**src/rtl/clint_pkg.sv**
```systemverilog
// Shared types and default register map for the core-local interruptor.
package clint_pkg;

  localparam int unsigned MSIP_BASE_DEF     = 32'h0000_0000;
  localparam int unsigned MTIMECMP_BASE_DEF = 32'h0000_4000;
  localparam int unsigned MTIME_ADDR_DEF    = 32'h0000_BFF8;
  localparam int unsigned REQ_ADDR_W        = 32;

  typedef struct packed {
    logic                  wr;
    logic [REQ_ADDR_W-1:0] addr;
    logic [63:0]           wdata;
    logic [7:0]            be;
  } req_t;

  typedef struct packed {
    logic [63:0] rdata;
    logic        error;
  } rsp_t;

  typedef enum logic {
    ST_IDLE = 1'b0,
    ST_RESP = 1'b1
  } state_e;

  function automatic logic [63:0] merge_bytes(input logic [63:0] old_val,
                                              input logic [63:0] wdata,
                                              input logic [7:0]  be);
    logic [63:0] res;
    for (int i = 0; i < 8; i++) begin
      res[8*i +: 8] = be[i] ? wdata[8*i +: 8] : old_val[8*i +: 8];
    end
    return res;
  endfunction

endpackage

```
**src/rtl/clint_mtime_counter.sv**
```systemverilog
// Prescaled 64-bit mtime counter; a register-port write overrides a coincident tick.
module clint_mtime_counter
  import clint_pkg::*;
#(
  parameter int unsigned PRESCALE = 1
) (
  input  logic        i_clk,
  input  logic        i_reset,
  input  logic        i_wr_en,
  input  logic [63:0] i_wdata,
  input  logic [7:0]  i_be,
  output logic [63:0] o_mtime
);

  localparam int unsigned CNT_W = (PRESCALE > 1) ? $clog2(PRESCALE) : 1;

  logic [CNT_W-1:0] pre_cnt;
  logic             tick;
  logic [63:0]      mtime;

  assign tick    = (pre_cnt == CNT_W'(PRESCALE - 1));
  assign o_mtime = mtime;

  // The prescaler free-runs regardless of writes so the tick cadence never slips.
  always_ff @(posedge i_clk) begin
    if (i_reset) begin
      pre_cnt <= '0;
      mtime   <= '0;
    end else begin
      pre_cnt <= tick ? '0 : pre_cnt + CNT_W'(1);
      if (i_wr_en) begin
        mtime <= merge_bytes(mtime, i_wdata, i_be);
      end else if (tick) begin
        mtime <= mtime + 64'd1;
      end
    end
  end

endmodule

```
**src/rtl/clint_multi_hart.sv**
```systemverilog
// Core-local interruptor: shared mtime, per-hart msip/mtimecmp, one request/response register port.
module clint_multi_hart
  import clint_pkg::*;
#(
  parameter int unsigned HART_NUM      = 4,
  parameter int unsigned ADDR_W        = 16,
  parameter int unsigned PRESCALE      = 1,
  parameter int unsigned MSIP_BASE     = MSIP_BASE_DEF,
  parameter int unsigned MTIMECMP_BASE = MTIMECMP_BASE_DEF,
  parameter int unsigned MTIME_ADDR    = MTIME_ADDR_DEF
) (
  input  logic                i_clk,
  input  logic                i_reset,
  input  logic                i_req_valid,
  output logic                o_req_ready,
  input  logic                i_req_wr,
  input  logic [ADDR_W-1:0]   i_req_addr,
  input  logic [63:0]         i_req_wdata,
  input  logic [7:0]          i_req_be,
  output logic                o_rsp_valid,
  input  logic                i_rsp_ready,
  output logic [63:0]         o_rsp_rdata,
  output logic                o_rsp_error,
  output logic [HART_NUM-1:0] o_ipi_valid,
  output logic [HART_NUM-1:0] o_time_irq_valid,
  output logic [63:0]         o_mtime
);

  localparam int unsigned IDX_W = (HART_NUM > 1) ? $clog2(HART_NUM) : 1;

  req_t                req;
  rsp_t                rsp_d;
  rsp_t                rsp_q;
  state_e              state;
  logic                accept;
  logic [31:0]         msip_off;
  logic [31:0]         cmp_off;
  logic                msip_hit;
  logic                cmp_hit;
  logic                mtime_hit;
  logic [IDX_W-1:0]    msip_idx;
  logic [IDX_W-1:0]    cmp_idx;
  logic                msip_lane_be;
  logic                msip_bit;
  logic [HART_NUM-1:0] msip;
  logic [63:0]         mtimecmp [HART_NUM];
  logic [63:0]         mtime;

  assign req = '{wr: i_req_wr, addr: REQ_ADDR_W'(i_req_addr), wdata: i_req_wdata, be: i_req_be};
  assign accept = (state == ST_IDLE) && i_req_valid;

  // Region decode is prioritised so exactly one target is selected even with overlapping maps.
  assign msip_off  = req.addr - MSIP_BASE;
  assign cmp_off   = req.addr - MTIMECMP_BASE;
  assign mtime_hit = ((req.addr >> 3) == (MTIME_ADDR >> 3));
  assign cmp_hit   = !mtime_hit && (req.addr >= MTIMECMP_BASE) && ((cmp_off >> 3) < HART_NUM);
  assign msip_hit  = !mtime_hit && !cmp_hit && (req.addr >= MSIP_BASE) && ((msip_off >> 2) < HART_NUM);
  assign msip_idx  = msip_off[IDX_W+1:2];
  assign cmp_idx   = cmp_off[IDX_W+2:3];

  assign msip_lane_be = req.addr[2] ? req.be[4] : req.be[0];
  assign msip_bit     = req.addr[2] ? req.wdata[32] : req.wdata[0];

  always_comb begin
    rsp_d = '{rdata: 64'd0, error: 1'b0};
    if (mtime_hit) begin
      if (!req.wr) rsp_d.rdata = mtime;
    end else if (cmp_hit) begin
      if (!req.wr) rsp_d.rdata = mtimecmp[cmp_idx];
    end else if (msip_hit) begin
      if (!req.wr) rsp_d.rdata = req.addr[2] ? {31'd0, msip[msip_idx], 32'd0}
                                             : {63'd0, msip[msip_idx]};
    end else begin
      rsp_d.error = 1'b1;
    end
  end

  always_ff @(posedge i_clk) begin
    if (i_reset) begin
      state       <= ST_IDLE;
      o_req_ready <= 1'b1;
      o_rsp_valid <= 1'b0;
      rsp_q       <= '0;
    end else begin
      case (state)
        ST_IDLE: if (i_req_valid) begin
          state       <= ST_RESP;
          o_req_ready <= 1'b0;
          o_rsp_valid <= 1'b1;
          rsp_q       <= rsp_d;
        end
        ST_RESP: if (i_rsp_ready) begin
          state       <= ST_IDLE;
          o_req_ready <= 1'b1;
          o_rsp_valid <= 1'b0;
        end
        default: state <= ST_IDLE;
      endcase
    end
  end

  assign o_rsp_rdata = rsp_q.rdata;
  assign o_rsp_error = rsp_q.error;

  clint_mtime_counter #(
    .PRESCALE (PRESCALE)
  ) u_mtime (
    .i_clk   (i_clk),
    .i_reset (i_reset),
    .i_wr_en (accept && req.wr && mtime_hit),
    .i_wdata (req.wdata),
    .i_be    (req.be),
    .o_mtime (mtime)
  );

  assign o_mtime = mtime;

  for (genvar h = 0; h < HART_NUM; h++) begin : g_hart
    logic        msip_q;
    logic [63:0] cmp_q;
    logic        ipi_q;
    logic        tirq_q;

    // Interrupt levels are registered from the current register values, one cycle behind them.
    always_ff @(posedge i_clk) begin
      if (i_reset) begin
        msip_q <= 1'b0;
        cmp_q  <= '1;
        ipi_q  <= 1'b0;
        tirq_q <= 1'b0;
      end else begin
        if (accept && req.wr && msip_hit && msip_lane_be && (msip_idx == IDX_W'(h))) begin
          msip_q <= msip_bit;
        end
        if (accept && req.wr && cmp_hit && (cmp_idx == IDX_W'(h))) begin
          cmp_q <= merge_bytes(cmp_q, req.wdata, req.be);
        end
        ipi_q  <= msip_q;
        tirq_q <= (mtime >= cmp_q);
      end
    end

    assign msip[h]             = msip_q;
    assign mtimecmp[h]         = cmp_q;
    assign o_ipi_valid[h]      = ipi_q;
    assign o_time_irq_valid[h] = tirq_q;
  end

endmodule

```
**config.mk**
```make
export PLATFORM = asap7
export DESIGN_NAME = clint_multi_hart
export DESIGN_NICKNAME = d
export VERILOG_FILES = /design/src/rtl/clint_pkg.sv /design/src/rtl/clint_mtime_counter.sv /design/src/rtl/clint_multi_hart.sv
export SDC_FILE = /design/constraint.sdc
export NUM_CORES = 1
export LEC_CHECK = 0
export BUFFER_PORTS_ARGS = -buffer_cell BUFx2_ASAP7_75t_R
export CORE_MARGIN = 1
export CORE_UTILIZATION = 55
export CORNER = BC
export DETAILED_ROUTE_END_ITERATION = 8
export PLACE_DENSITY_LB_ADDON = 0.08
export SYNTH_ARGS = -nofsm -noshare
export SYNTH_HDL_FRONTEND = slang
export SYNTH_SLANG_ARGS = --single-unit
```
**constraint.sdc**
```tcl
# times in ps, capacitances in fF
create_clock -name i_clk -period 310 [get_ports i_clk]
set_input_delay 31 -clock i_clk [delete_from_list [all_inputs] [get_ports i_clk]]
set_output_delay 31 -clock i_clk [all_outputs]
set_load 1 [all_outputs]
```
# == After elaboration in Yosys (flattened, before gate mapping) ==
# Cells that the tools add are included.
# op_classes
addsub,3
order_cmp,9
n_eq_ne,18
mux,36
n_bitwise,3
n_reduce_logical,65
# ops
operator,count
64-bit two-way mux,8
64-bit greater-or-equal comparator,4
64-bit binary-select mux with 2-bit select,1
33-bit two-way mux,3
2-bit AND reduction,42
64-bit by 1-bit adder with 64-bit output (second input constant),1
8-bit two-way mux,8
29-bit by 3-bit less-than comparator with 1-bit output (second input constant),1
2-bit != test (second input constant),10
1-bit logical AND,18
16-bit by 15-bit subtractor with 17-bit output (second input constant),1
16-bit by 15-bit greater-or-equal comparator with 1-bit output (second input constant),1
14-bit by 3-bit less-than comparator with 1-bit output (second input constant),1
13-bit equality test (second input constant),1
1-bit two-way mux,12
2-bit equality test (second input constant),4
1-bit case mux with 2 select lines,3
2-bit by 1-bit equality test with 1-bit output (second input constant),2
2-bit logical NOT,2
3-bit greater-or-equal comparator (second input constant),1
2-bit by 3-bit less-than comparator with 1-bit output (second input constant),1
2-bit inverter with 3-bit output,1
1-bit binary-select mux with 2-bit select,1
1-bit logical NOT,2
4 further kinds,5
# totals
regBits,401
in_bits,93
out_inout_bits,139
elab_cells,192

# == Depth between registers and ports, before layout ==
# Gate-level depths: netlist of run 1.
# logic_depth
ltp_word,10
depth_mapped,12
depth_no_buf,8

# == By module ==
# A second synthesis of run 1 with hierarchy kept.
# unflattened
cells_unflattened,3360
hier_area_um2,404.960
# modules_own_cells
module,n_inst,cells_per_inst,area_each_um2,seq_area_each_um2
clint_multi_hart,1,2739,333.372,97.978
clint_mtime_counter,1,621,71.588,18.954

# == Least setup slack after synthesis of run 1 ==
# OpenSTA, ideal clock, no wires.
# synth_timing
path_type,flip-flop to flip-flop
from,register u_mtime.mtime[0] (netlist: u_mtime.o_mtime[0])
to,register u_mtime.mtime[43] (netlist: u_mtime.o_mtime[43])
setup_time_ps,10.1
arrival_time_ps,308.8
required_time_ps,299.9
setup_slack_ps,-8.9
stages_incl_launch_ff,12
path_buffers,3
period_less_slack_ps,318.9
cell_sequence,DFFHQNx1 BUFx6f OR4x1 OR5x1 BUFx3 OR3x1 BUFx6f OR2x6 OR3x2 OR4x1 OA33x2 OA211x2
# synth_via
elab_chain_cells,3
# synth_lines
element,line_no,rtl
"start, declared",clint_mtime_counter.sv:19,logic [63:0] mtime;
"start signal, assigned",clint_mtime_counter.sv:32,"mtime <= merge_bytes(mtime, i_wdata, i_be);"
"start signal, assigned",clint_mtime_counter.sv:34,mtime <= mtime + 64'd1;
64-bit by 1-bit adder with 64-bit output,clint_mtime_counter.sv:34,
64-bit two-way mux,clint_mtime_counter.sv:33,end else if (tick) begin
64-bit two-way mux,clint_mtime_counter.sv:31,if (i_wr_en) begin
# No other way between the ends. The select of a mux whose other input is x is not followed.
# A chain may end at the register's enable or synchronous reset.

# == Worst setup path in the final report of run 1 ==
# layout_timing
from,register u_mtime.mtime[18] (netlist: u_mtime.o_mtime[18])
to,register u_mtime.mtime[52] (netlist: u_mtime.o_mtime[52])
# The elaborated chain is that of the path after synthesis.

==> impl_metrics.py, run 1 <==
metrics = {
    "run_status": {
        "status": "complete, no violations",
    },
    "global_route": {
        "grtUsageTotal": 0.153,
        "grt_pass1_vias": 29200,
        "grt_pass1_wl_um": 16300,
        "grt_max_degree": 92,
        "gr-total-overflow": 0,
    },
    "floorplanning": {
        "die-area_um2": 827,
        "die_x_um": 28.8,
        "die_y_um": 28.8,
        "io_pins": 232,
        "row_count": 98,
        "core-area_um2": 707,
        "start_util": 0.557,
    },
    "synth": {
        "post-synth-top-count-cell": "AO21x1",
        "avgSynthCellArea_um2": 0.117,
        "synth_seq_cells": 401,
        "synthTopCellsByArea": "DFFHQNx1 (30%), AO21x1 (11%), OA211x2 (8.6%)",
        "seq_area_frac_synth": 0.297,
        "synth_common_cells": "AO21x1 (507), DFFHQNx1 (401), INVx1 (341)",
        "synthCells": 3369,
        "syn_area_um2": 394,
        "synth.top_cell.area_share": 0.297,
        "synth_cell_types": 43,
        "ys_warn_count": 1,
        "synth_flop_cell": "DFFHQNx1",
        "synthArstFlopShare": 0,
        "synthesis.nets": 3462,
        "synth_top_cell_by_area": "DFFHQNx1",
    },
    "setup_path": {
        "end_kind": "flip-flop",
        "startpoint": "u_mtime.o_mtime[18]$_SDFFE_PP0P_",
        "critical_path.max_fanout": 13,
        "worstPathRequired_ps": 374,
        "crit_type": "flip-flop to flip-flop",
        "r2r-start": "u_mtime.o_mtime[18]$_SDFFE_PP0P_",
        "arrival_ps": 361,
        "cp-start-kind": "flip-flop",
    },
    "routing": {
        "drt-initial-drc-count": 897,
        "drc": 0,
        "vias": 33200,
        "postRouteAntennaNets": 0,
        "wire_per_inst_um": 2.85,
        "routed_wl_um": 11000,
        "firstDrtPassIters": 5,
        "viasPerCell": 8.56,
    },
    "timing": {
        "slew_violations": 0,
        "relSlewSlack": 0.144,
        "fmax_mhz": 3360,
        "period_needed_ps": 297,
        "rsz0062_at_grt": "false",
        "hold_violations": 0,
        "worst_pin_slew_ps": 274,
        "finClkSkew_ps": 10.2,
        "whs_ps": 3.53,
        "tns_ps": 0,
        "post-route-period-util": 0.959,
        "setup_viol": 0,
        "layout_setup_ws_ps": 12.7,
    },
    "cts": {
        "postCtsSetupBuffers": 0,
        "clock-root-buffer": "BUFx8",
        "clk_pin_slew_ps": 15,
        "clock_latency_ps": 76,
        "clockBufferDepth": 3,
        "cts_tree": "built",
        "clock_sinks": 401,
        "htree_levels": 1,
        "cts_buffers": 23,
    },
    "power": {
        "vdd_ir_drop_max_mv": 9.07,
        "powerDensity_nw_per_um2": 9540,
        "leakage_nw": 308,
    },
    "cells_and_area": {
        "final_nets": 3706,
        "n_antenna_cell": 0,
        "syn2layout_area_growth_pct": 9.37,
        "drive_gt1_frac": 0.405,
    },
    "min_path": {
        "hold_path.class": "input port to flip-flop",
        "worstHoldStart": "i_req_wdata[13]",
    },
    "place": {
        "io_buffers": 229,
        "gp_congestion": 0.622,
        "place_worst_setup_slack_ps": 6.22,
        "dpl.hpwl_um": 8020,
    },
    "run": {
        "cap_violations": 0,
    },
}
cell families after synthesis:
group                      synth area share
AOI/OAI and AO/OA                     0.324
xor gates and xnor gates             0.0468
adders and majority gates            0.0113
buffers and inverters                0.0895
DFF                                   0.297
other                              0.000111
and+or+nand+nor                       0.232
area by class of cell:
class | count | area (µm²)
sequential | 401 | 117
clock buffer | 37 | 10.4
clock inverter | 4 | 0.292
tie | 1 | 0.0437
timing repair buffer | 495 | 39.4
fill | 3951 | 276
tap | 246 | 7.17
multi-input combinational | 2350 | 242
inverter | 341 | 14.9
critical path, stage by stage, from the launching register on:
cell      delay, ps
DFFHQNx1         39
OR5x1            41
OR4x1            29
OR3x1            28
OR4x1            37
BUFx6f           21
OR5x1            37
AND3x1           18
AOI21x1           9
AND4x1           23
state kept, by name (all words and copies together) (netlist names):
register / flops
g_hart.msip_q: 4
state: 1
o_rsp_valid: 1
o_rsp_rdata: 64
g_hart.tirq_q: 4
g_hart.ipi_q: 4
u_mtime.pre_cnt: 1
u_mtime.o_mtime: 64
g_hart.cmp_q: 256
o_rsp_error: 1
o_req_ready: 1
cells in the final DEF, fill, tap and decap left out, types with 36 or more instances in the layout:
cell type  count
NAND2x1      330
OR2x2        279
BUFx2        356
AND3x1        96
AO21x1       507
OA21x2       130
INVx1        340
BUFx3        119
AO22x1        72
OR3x1        112
OA211x2      290
NOR2x1        38
AND2x2        49
DFFHQNx1     401
AOI21x1       36
XNOR2x2       96
OR4x1         50
AO221x1       42
worst paths after layout:
path | end | slack [ps] | depth (start not counted)
min | g_hart[1].cmp_q[13]$_SDFFE_PP1P_ | 4 | 4
max | u_mtime.o_mtime[52]$_SDFFE_PP0P_ | 13 | 9
max reg2reg | u_mtime.o_mtime[52]$_SDFFE_PP0P_ | 13 | 9
min reg2reg | g_hart[0].ipi_q$_SDFF_PP0_ | 38 | 1
metrics by stage:
step           power [mW]   util  cells  area (µm²)
2_1_floorplan        2.33      -   3369         394
3_3_place_gp         2.45  0.581   3707         411
3_5_place_dp         2.45  0.581   3707         411
4_1_cts              4.11  0.609   3872         431
5_1_grt              4.18  0.609   3875         431
6_report             4.11  0.609   3875         431
power by group:
group          internal [mW]  switching (mW)  total [mW]
clock network          0.953           0.737        1.69
registers               1.97         0.00900        1.98
logic                  0.188           0.249       0.437
total                   3.11           0.995        4.11
routing by layer:
layer  vias up  GRT usage  routed length (µm)
M7           -          0                   0
M6           2          0                   3
M5           6     0.0281                 322
M4         260     0.0352                1520
M3        2664      0.306                5190
M2       18000      0.378                3990
M1       12200          -                   -
repair_timing:
action | CTS | global route
resized for setup | 0 | 0
hold endpoints to repair | 317 | 3
hold buffers | 124 | 3
No activity file was read; power rests on OpenSTA's default activity.
==> run 2: changes to the inputs <==
- ABC_CLOCK_PERIOD_IN_PS: default -> 320
- BUFFER_PORTS_ARGS: -buffer_cell BUFx2_ASAP7_75t_R -> -buffer_cell BUFx4_ASAP7_75t_R
- CORE_UTILIZATION: 55 -> 61
- clock period: 310 -> 320 ps (I/O delays scaled with it)
==> impl_metrics.py, run 2 (synthesis results as in run 1) <==
metrics = {
    "run_status": {
        "status": "complete, no violations",
    },
    "cts": {
        "cts_tree": "built",
        "clock_latency_ps": 78,
        "htree_levels": 1,
        "cts_buffers": 23,
        "clock-root-buffer": "BUFx8",
        "clock_sinks": 401,
        "postCtsSetupBuffers": 0,
        "clk_pin_slew_ps": 19,
        "clockBufferDepth": 3,
    },
    "setup_path": {
        "critPathMostFrequentCell": "OR4x1",
        "crit_type": "flip-flop to flip-flop",
        "path_buf_inv": 2,
        "cpMaxStageDelayCell": "OR4x1",
        "critPathMaxStageDelay_ps": 50,
        "end_kind": "flip-flop",
        "worstPathRequired_ps": 383,
        "cp_num_cells": 9,
        "critical_path.max_fanout": 11,
        "ff2ff_path_depth": 9,
        "arrival_ps": 364,
        "path_delay_family": "simple AND/OR/NAND/NOR gates",
        "cp-start-kind": "flip-flop",
        "path_cells": "OR4x1, OR2x2, OR5x1, OR4x1, BUFx3, OR4x1, AO21x1, AO221x1, INVx1",
    },
    "cells_and_area": {
        "fill_cells": 3456,
        "largest_reg_flops": 256,
        "n_antenna_cell": 0,
        "final_nets": 3649,
        "final_cell_mix": "AO21x1 (507), DFFHQNx1 (401), INVx1 (340)",
        "stdcell_area_um2": 432,
        "multiInputGateArea_um2": 242,
        "post-route-util": 0.678,
        "drive_gt1_frac": 0.395,
        "register_area_um2": 117,
        "final_common_cell": "AO21x1",
        "regMostFlops": "g_hart.cmp_q",
        "syn2layout_area_growth_pct": 9.61,
    },
    "timing": {
        "fmax_mhz": 3310,
        "tns_ps": 0,
        "layout_setup_ws_ps": 18.1,
        "relSlewSlack": 0.154,
        "post-route-period-util": 0.943,
        "worst_pin_slew_ps": 271,
        "rsz0062_at_grt": "false",
        "hold_violations": 0,
        "period_needed_ps": 302,
        "finClkSkew_ps": 11.1,
        "setup_viol": 0,
        "slew_violations": 0,
    },
    "global_route": {
        "grtUsagem3": 0.326,
        "grt-busiest-layer": "M2",
        "grt_max_degree": 144,
        "grtUsagem2": 0.396,
        "grt_pass1_wl_um": 15800,
        "grt_pass1_vias": 28900,
        "gr-total-overflow": 0,
        "grt_util_m4": 0.0308,
        "grtUsageTotal": 0.160,
    },
    "floorplanning": {
        "row_count": 93,
        "die-area_um2": 752,
        "core-area_um2": 637,
        "die_x_um": 27.4,
        "start_util": 0.618,
        "die_y_um": 27.4,
        "io_pins": 232,
    },
    "place": {
        "post_dp_cell_area_um2": 415,
        "place_worst_setup_slack_ps": 19.5,
        "io_buffers": 229,
        "gp_congestion": 0.607,
        "dpl.hpwl_um": 7620,
    },
    "routing": {
        "viasPerCell": 8.68,
        "vias": 33000,
        "routed_wl_um": 10500,
        "wire_per_inst_um": 2.76,
        "firstDrtPassIters": 7,
        "postRouteAntennaNets": 0,
        "drt-initial-drc-count": 1111,
        "drc": 0,
    },
    "power": {
        "leakage_nw": 310,
        "powerDensity_nw_per_um2": 9100,
        "fin_total_pwr_mw": 3.93,
        "vdd_ir_drop_max_mv": 5.34,
    },
    "run": {
        "cap_violations": 0,
    },
    "min_path": {
        "hold_path.class": "input port to flip-flop",
        "holdPathStages": 4,
    },
}
-- run 2: cell types whose count changed in the layout (fill, tap and decap cells not counted) --
cell and change:
BUFx6f -4, BUFx24 -3, BUFx4f +2, BUFx4 +227, BUFx12 +1, BUFx3 -18, INVx8 +2, BUFx2 -262
INVx3 -2, INVx5 +1
-- run 2: worst paths after layout --
kind	start	end	slack, ps
worst max register to register	u_mtime.o_mtime[36]$_SDFFE_PP0P_	u_mtime.o_mtime[51]$_SDFFE_PP0P_	18
worst min-delay path	i_req_wdata[25]	u_mtime.o_mtime[25]$_SDFFE_PP0P_	2
worst min register to register	g_hart[0].msip_q$_SDFFE_PP0P_	g_hart[0].ipi_q$_SDFF_PP0_	38
worst max-delay path	u_mtime.o_mtime[36]$_SDFFE_PP0P_	u_mtime.o_mtime[51]$_SDFFE_PP0P_	18
-- run 2: repair_timing --
| action | in CTS | in global routing |
|---|---|---|
| hold buffers | 90 | 2 |
| resized for setup | 0 | 0 |
| endpoints found under the hold margin | 313 | 2 |
-- run 2: worst min-delay path, cell delays in order --
cell and delay, ps:
BUFx2 11, BUFx4 20, OA21x2 17, AND3x1 11
-- run 2: power breakdown --
group	switching [mW]	internal, mW
combinational	0.234	0.204
sequential	0.00963	1.91
clock	0.728	0.843
total	0.971	2.96
-- run 2: layer usage --
| metal | wire [µm] | vias to the layer above | part of all wire |
|---|---|---|---|
| M1 | - | 12100 | - |
| M2 | 3700 | 17900 | 0.35 |
| M3 | 5030 | 2804 | 0.48 |
| M4 | 1510 | 251 | 0.14 |
| M5 | 241 | 4 | 0.023 |
| M6 | 5 | 0 | 0.00048 |
| M7 | 0 | - | 0 |
-- run 2: through the flow --
stage          std cells  hold WS [ps]
6_report            3806          2.17
5_1_grt             3806        0.0772
4_1_cts             3804        0.0117
3_5_place_dp        3672          36.9
3_3_place_gp        3672          37.0
2_1_floorplan       3369          36.0
-- run 2: area by class of cell --
cell class	count	area share
clock inverters	5	0.00125
repair buffers	438	0.0956
multi-input cells	2350	0.560
flip-flops and latches	401	0.271
tie cells	1	0.000101
inverters	341	0.0346
clock buffers	37	0.0220
well taps	233	0.0157
==> run 3: changes to the inputs <==
- ABC_CLOCK_PERIOD_IN_PS: 320 -> 250
- CORE_ASPECT_RATIO: default -> 0.6
- CORE_UTILIZATION: 61 -> 55
- clock period: 320 -> 250 ps (I/O delays scaled with it)
==> impl_metrics.py, run 3 (synthesis results as in run 1) <==
metrics = {
    "routing": {
        "routed_wl_um": 12600,
        "drc": 0,
        "vias": 36000,
        "firstDrtPassIters": 4,
        "viasPerCell": 8.69,
        "drt-initial-drc-count": 996,
        "postRouteAntennaNets": 0,
        "wire_per_inst_um": 3.04,
    },
    "floorplanning": {
        "core-area_um2": 708,
        "io_pins": 232,
        "die-area_um2": 831,
        "start_util": 0.557,
        "die_x_um": 36.6,
        "row_count": 76,
        "die_y_um": 22.7,
    },
    "cells_and_area": {
        "regMostFlops": "g_hart.cmp_q",
        "stdcell_area_um2": 467,
        "final_nets": 4031,
        "n_antenna_cell": 0,
        "final_cell_mix": "AO21x1 (507), DFFHQNx1 (401), INVx1 (337)",
        "syn2layout_area_growth_pct": 18.5,
        "drive_gt1_frac": 0.456,
        "post-route-util": 0.659,
        "largest_reg_flops": 256,
        "final_common_cell": "AO21x1",
    },
    "setup_path": {
        "worstPathRequired_ps": 320,
        "path_cells": "OR5x1, OR4x1, OR3x1, BUFx3, OR2x6, OR3x2, OR4x1, OA33x2, OA211x2",
        "path_buf_inv": 1,
        "end_kind": "flip-flop",
        "critPathMaxStageDelay_ps": 41,
        "arrival_ps": 354,
        "startpoint": "u_mtime.o_mtime[22]$_SDFFE_PP0P_",
        "critical_path.max_fanout": 3,
        "r2r-start": "u_mtime.o_mtime[22]$_SDFFE_PP0P_",
        "cpMaxStageDelayCell": "OR5x1",
        "crit_type": "flip-flop to flip-flop",
        "path_delay_family": "simple AND/OR/NAND/NOR gates",
        "crit_path_end": "u_mtime.o_mtime[43]$_SDFFE_PP0P_",
        "r2r_end": "u_mtime.o_mtime[43]$_SDFFE_PP0P_",
        "ff2ff_setup_slack_ps": -35,
        "critPathMostFrequentCell": "OR4x1",
        "cp_num_cells": 9,
        "cp-start-kind": "flip-flop",
        "ff2ff_path_depth": 9,
    },
    "min_path": {
        "hold_path.class": "input port to flip-flop",
        "worstHoldStart": "i_req_wdata[2]",
        "holdPathStages": 4,
    },
    "global_route": {
        "gr-total-overflow": 0,
        "grt_pass1_wl_um": 18300,
        "grtUsageTotal": 0.176,
        "grt_pass1_vias": 30700,
        "grt_max_degree": 72,
    },
    "timing": {
        "finClkSkew_ps": 8.95,
        "setup_viol": 45,
        "layout_setup_ws_ps": -34.5,
        "tns_ps": -801,
        "relSlewSlack": 0.514,
        "rsz0062_at_grt": "true",
        "hold_violations": 0,
        "slew_violations": 0,
        "period_needed_ps": 285,
        "fmax_mhz": 3510,
        "worst_pin_slew_ps": 155,
        "post-route-period-util": 1.14,
    },
    "power": {
        "fin_total_pwr_mw": 5.06,
        "leakage_nw": 357,
        "vdd_ir_drop_max_mv": 6.65,
        "powerDensity_nw_per_um2": 10800,
    },
    "cts": {
        "clk_pin_slew_ps": 15,
        "cts_tree": "built",
        "htree_levels": 1,
        "clock-root-buffer": "BUFx8",
        "clock_latency_ps": 75,
        "clockBufferDepth": 3,
        "clock_sinks": 401,
        "cts_buffers": 21,
    },
    "run_status": {
        "violations": "negative setup slack",
        "status": "complete, but fails checks",
    },
    "place": {
        "io_buffers": 229,
        "post_dp_cell_area_um2": 442,
        "dpl.hpwl_um": 9340,
        "gp_congestion": 0.643,
    },
    "run": {
        "cap_violations": 0,
    },
}
[run 3: cell types whose count changed in the layout (fill, tap and decap cells not counted), moves of 4 or more]
cell and change:
BUFx4f +4, BUFx3 +229, BUFx6f +64, BUFx2 +84
BUFx12 -4
[run 3: layer usage]
layer | wire length [µm] | part of all wire | vias to the layer above | global-route usage
M5 | 257 | 0.020 | 8 | 0.0217
M4 | 2560 | 0.20 | 286 | 0.0791
M7 | 0 | 0 | - | 0
M6 | 10 | 0.00079 | 0 | 0
M1 | - | - | 12900 | -
M2 | 4610 | 0.37 | 19200 | 0.456
M3 | 5170 | 0.41 | 3681 | 0.306
[run 3: worst min-delay path, cell delays in order]
cell and delay [ps]:
BUFx2 11, BUFx4 20, OR2x2 17, AO21x1 13
[run 3: worst min path at each step]
stage                     slack [ps]                                to
after floorplan                   35  u_mtime.o_mtime[17]$_SDFFE_PP0P_
after global placement            37        g_hart[0].ipi_q$_SDFF_PP0_
after detailed placement          37        g_hart[0].ipi_q$_SDFF_PP0_
after CTS                        0.1  u_mtime.o_mtime[61]$_SDFFE_PP0P_
after global routing             0.1   g_hart[0].cmp_q[2]$_SDFFE_PP1P_
final                              4   g_hart[0].cmp_q[2]$_SDFFE_PP1P_
[run 3: layout make-up]
cell class | count | area [µm²]
multi-input combinational | 2350 | 242
fill | 3799 | 241
sequential | 401 | 117
timing repair buffer | 822 | 77.5
inverter | 341 | 15.0
clock buffer | 31 | 8.94
tap | 191 | 5.57
clock inverter | 6 | 0.773
tie | 1 | 0.0437
[run 3: what timing repair did]
action,in CTS,in global routing
setup endpoints to repair,45,49
setup buffers,12,14
pin swaps,55,30
gates resized for setup,20,14
hold buffers,168,9
hold endpoints to repair,323,11
[run 3: stage by stage]
stage	hold slack, ps	cells	setup WS [ps]
2_1_floorplan	34.6	3369	-68.7
3_3_place_gp	37.1	3908	-36.6
6_report	3.84	4143	-34.5
3_5_place_dp	37.0	3908	-38.4
5_1_grt	0.130	4143	-37.8
4_1_cts	0.130	4125	-33.4
[run 3: report_power, final]
group	switching (mW)	internal, mW	total, mW
clock	0.939	1.03	1.97
sequential	0.0112	2.44	2.45
combinational	0.336	0.300	0.636
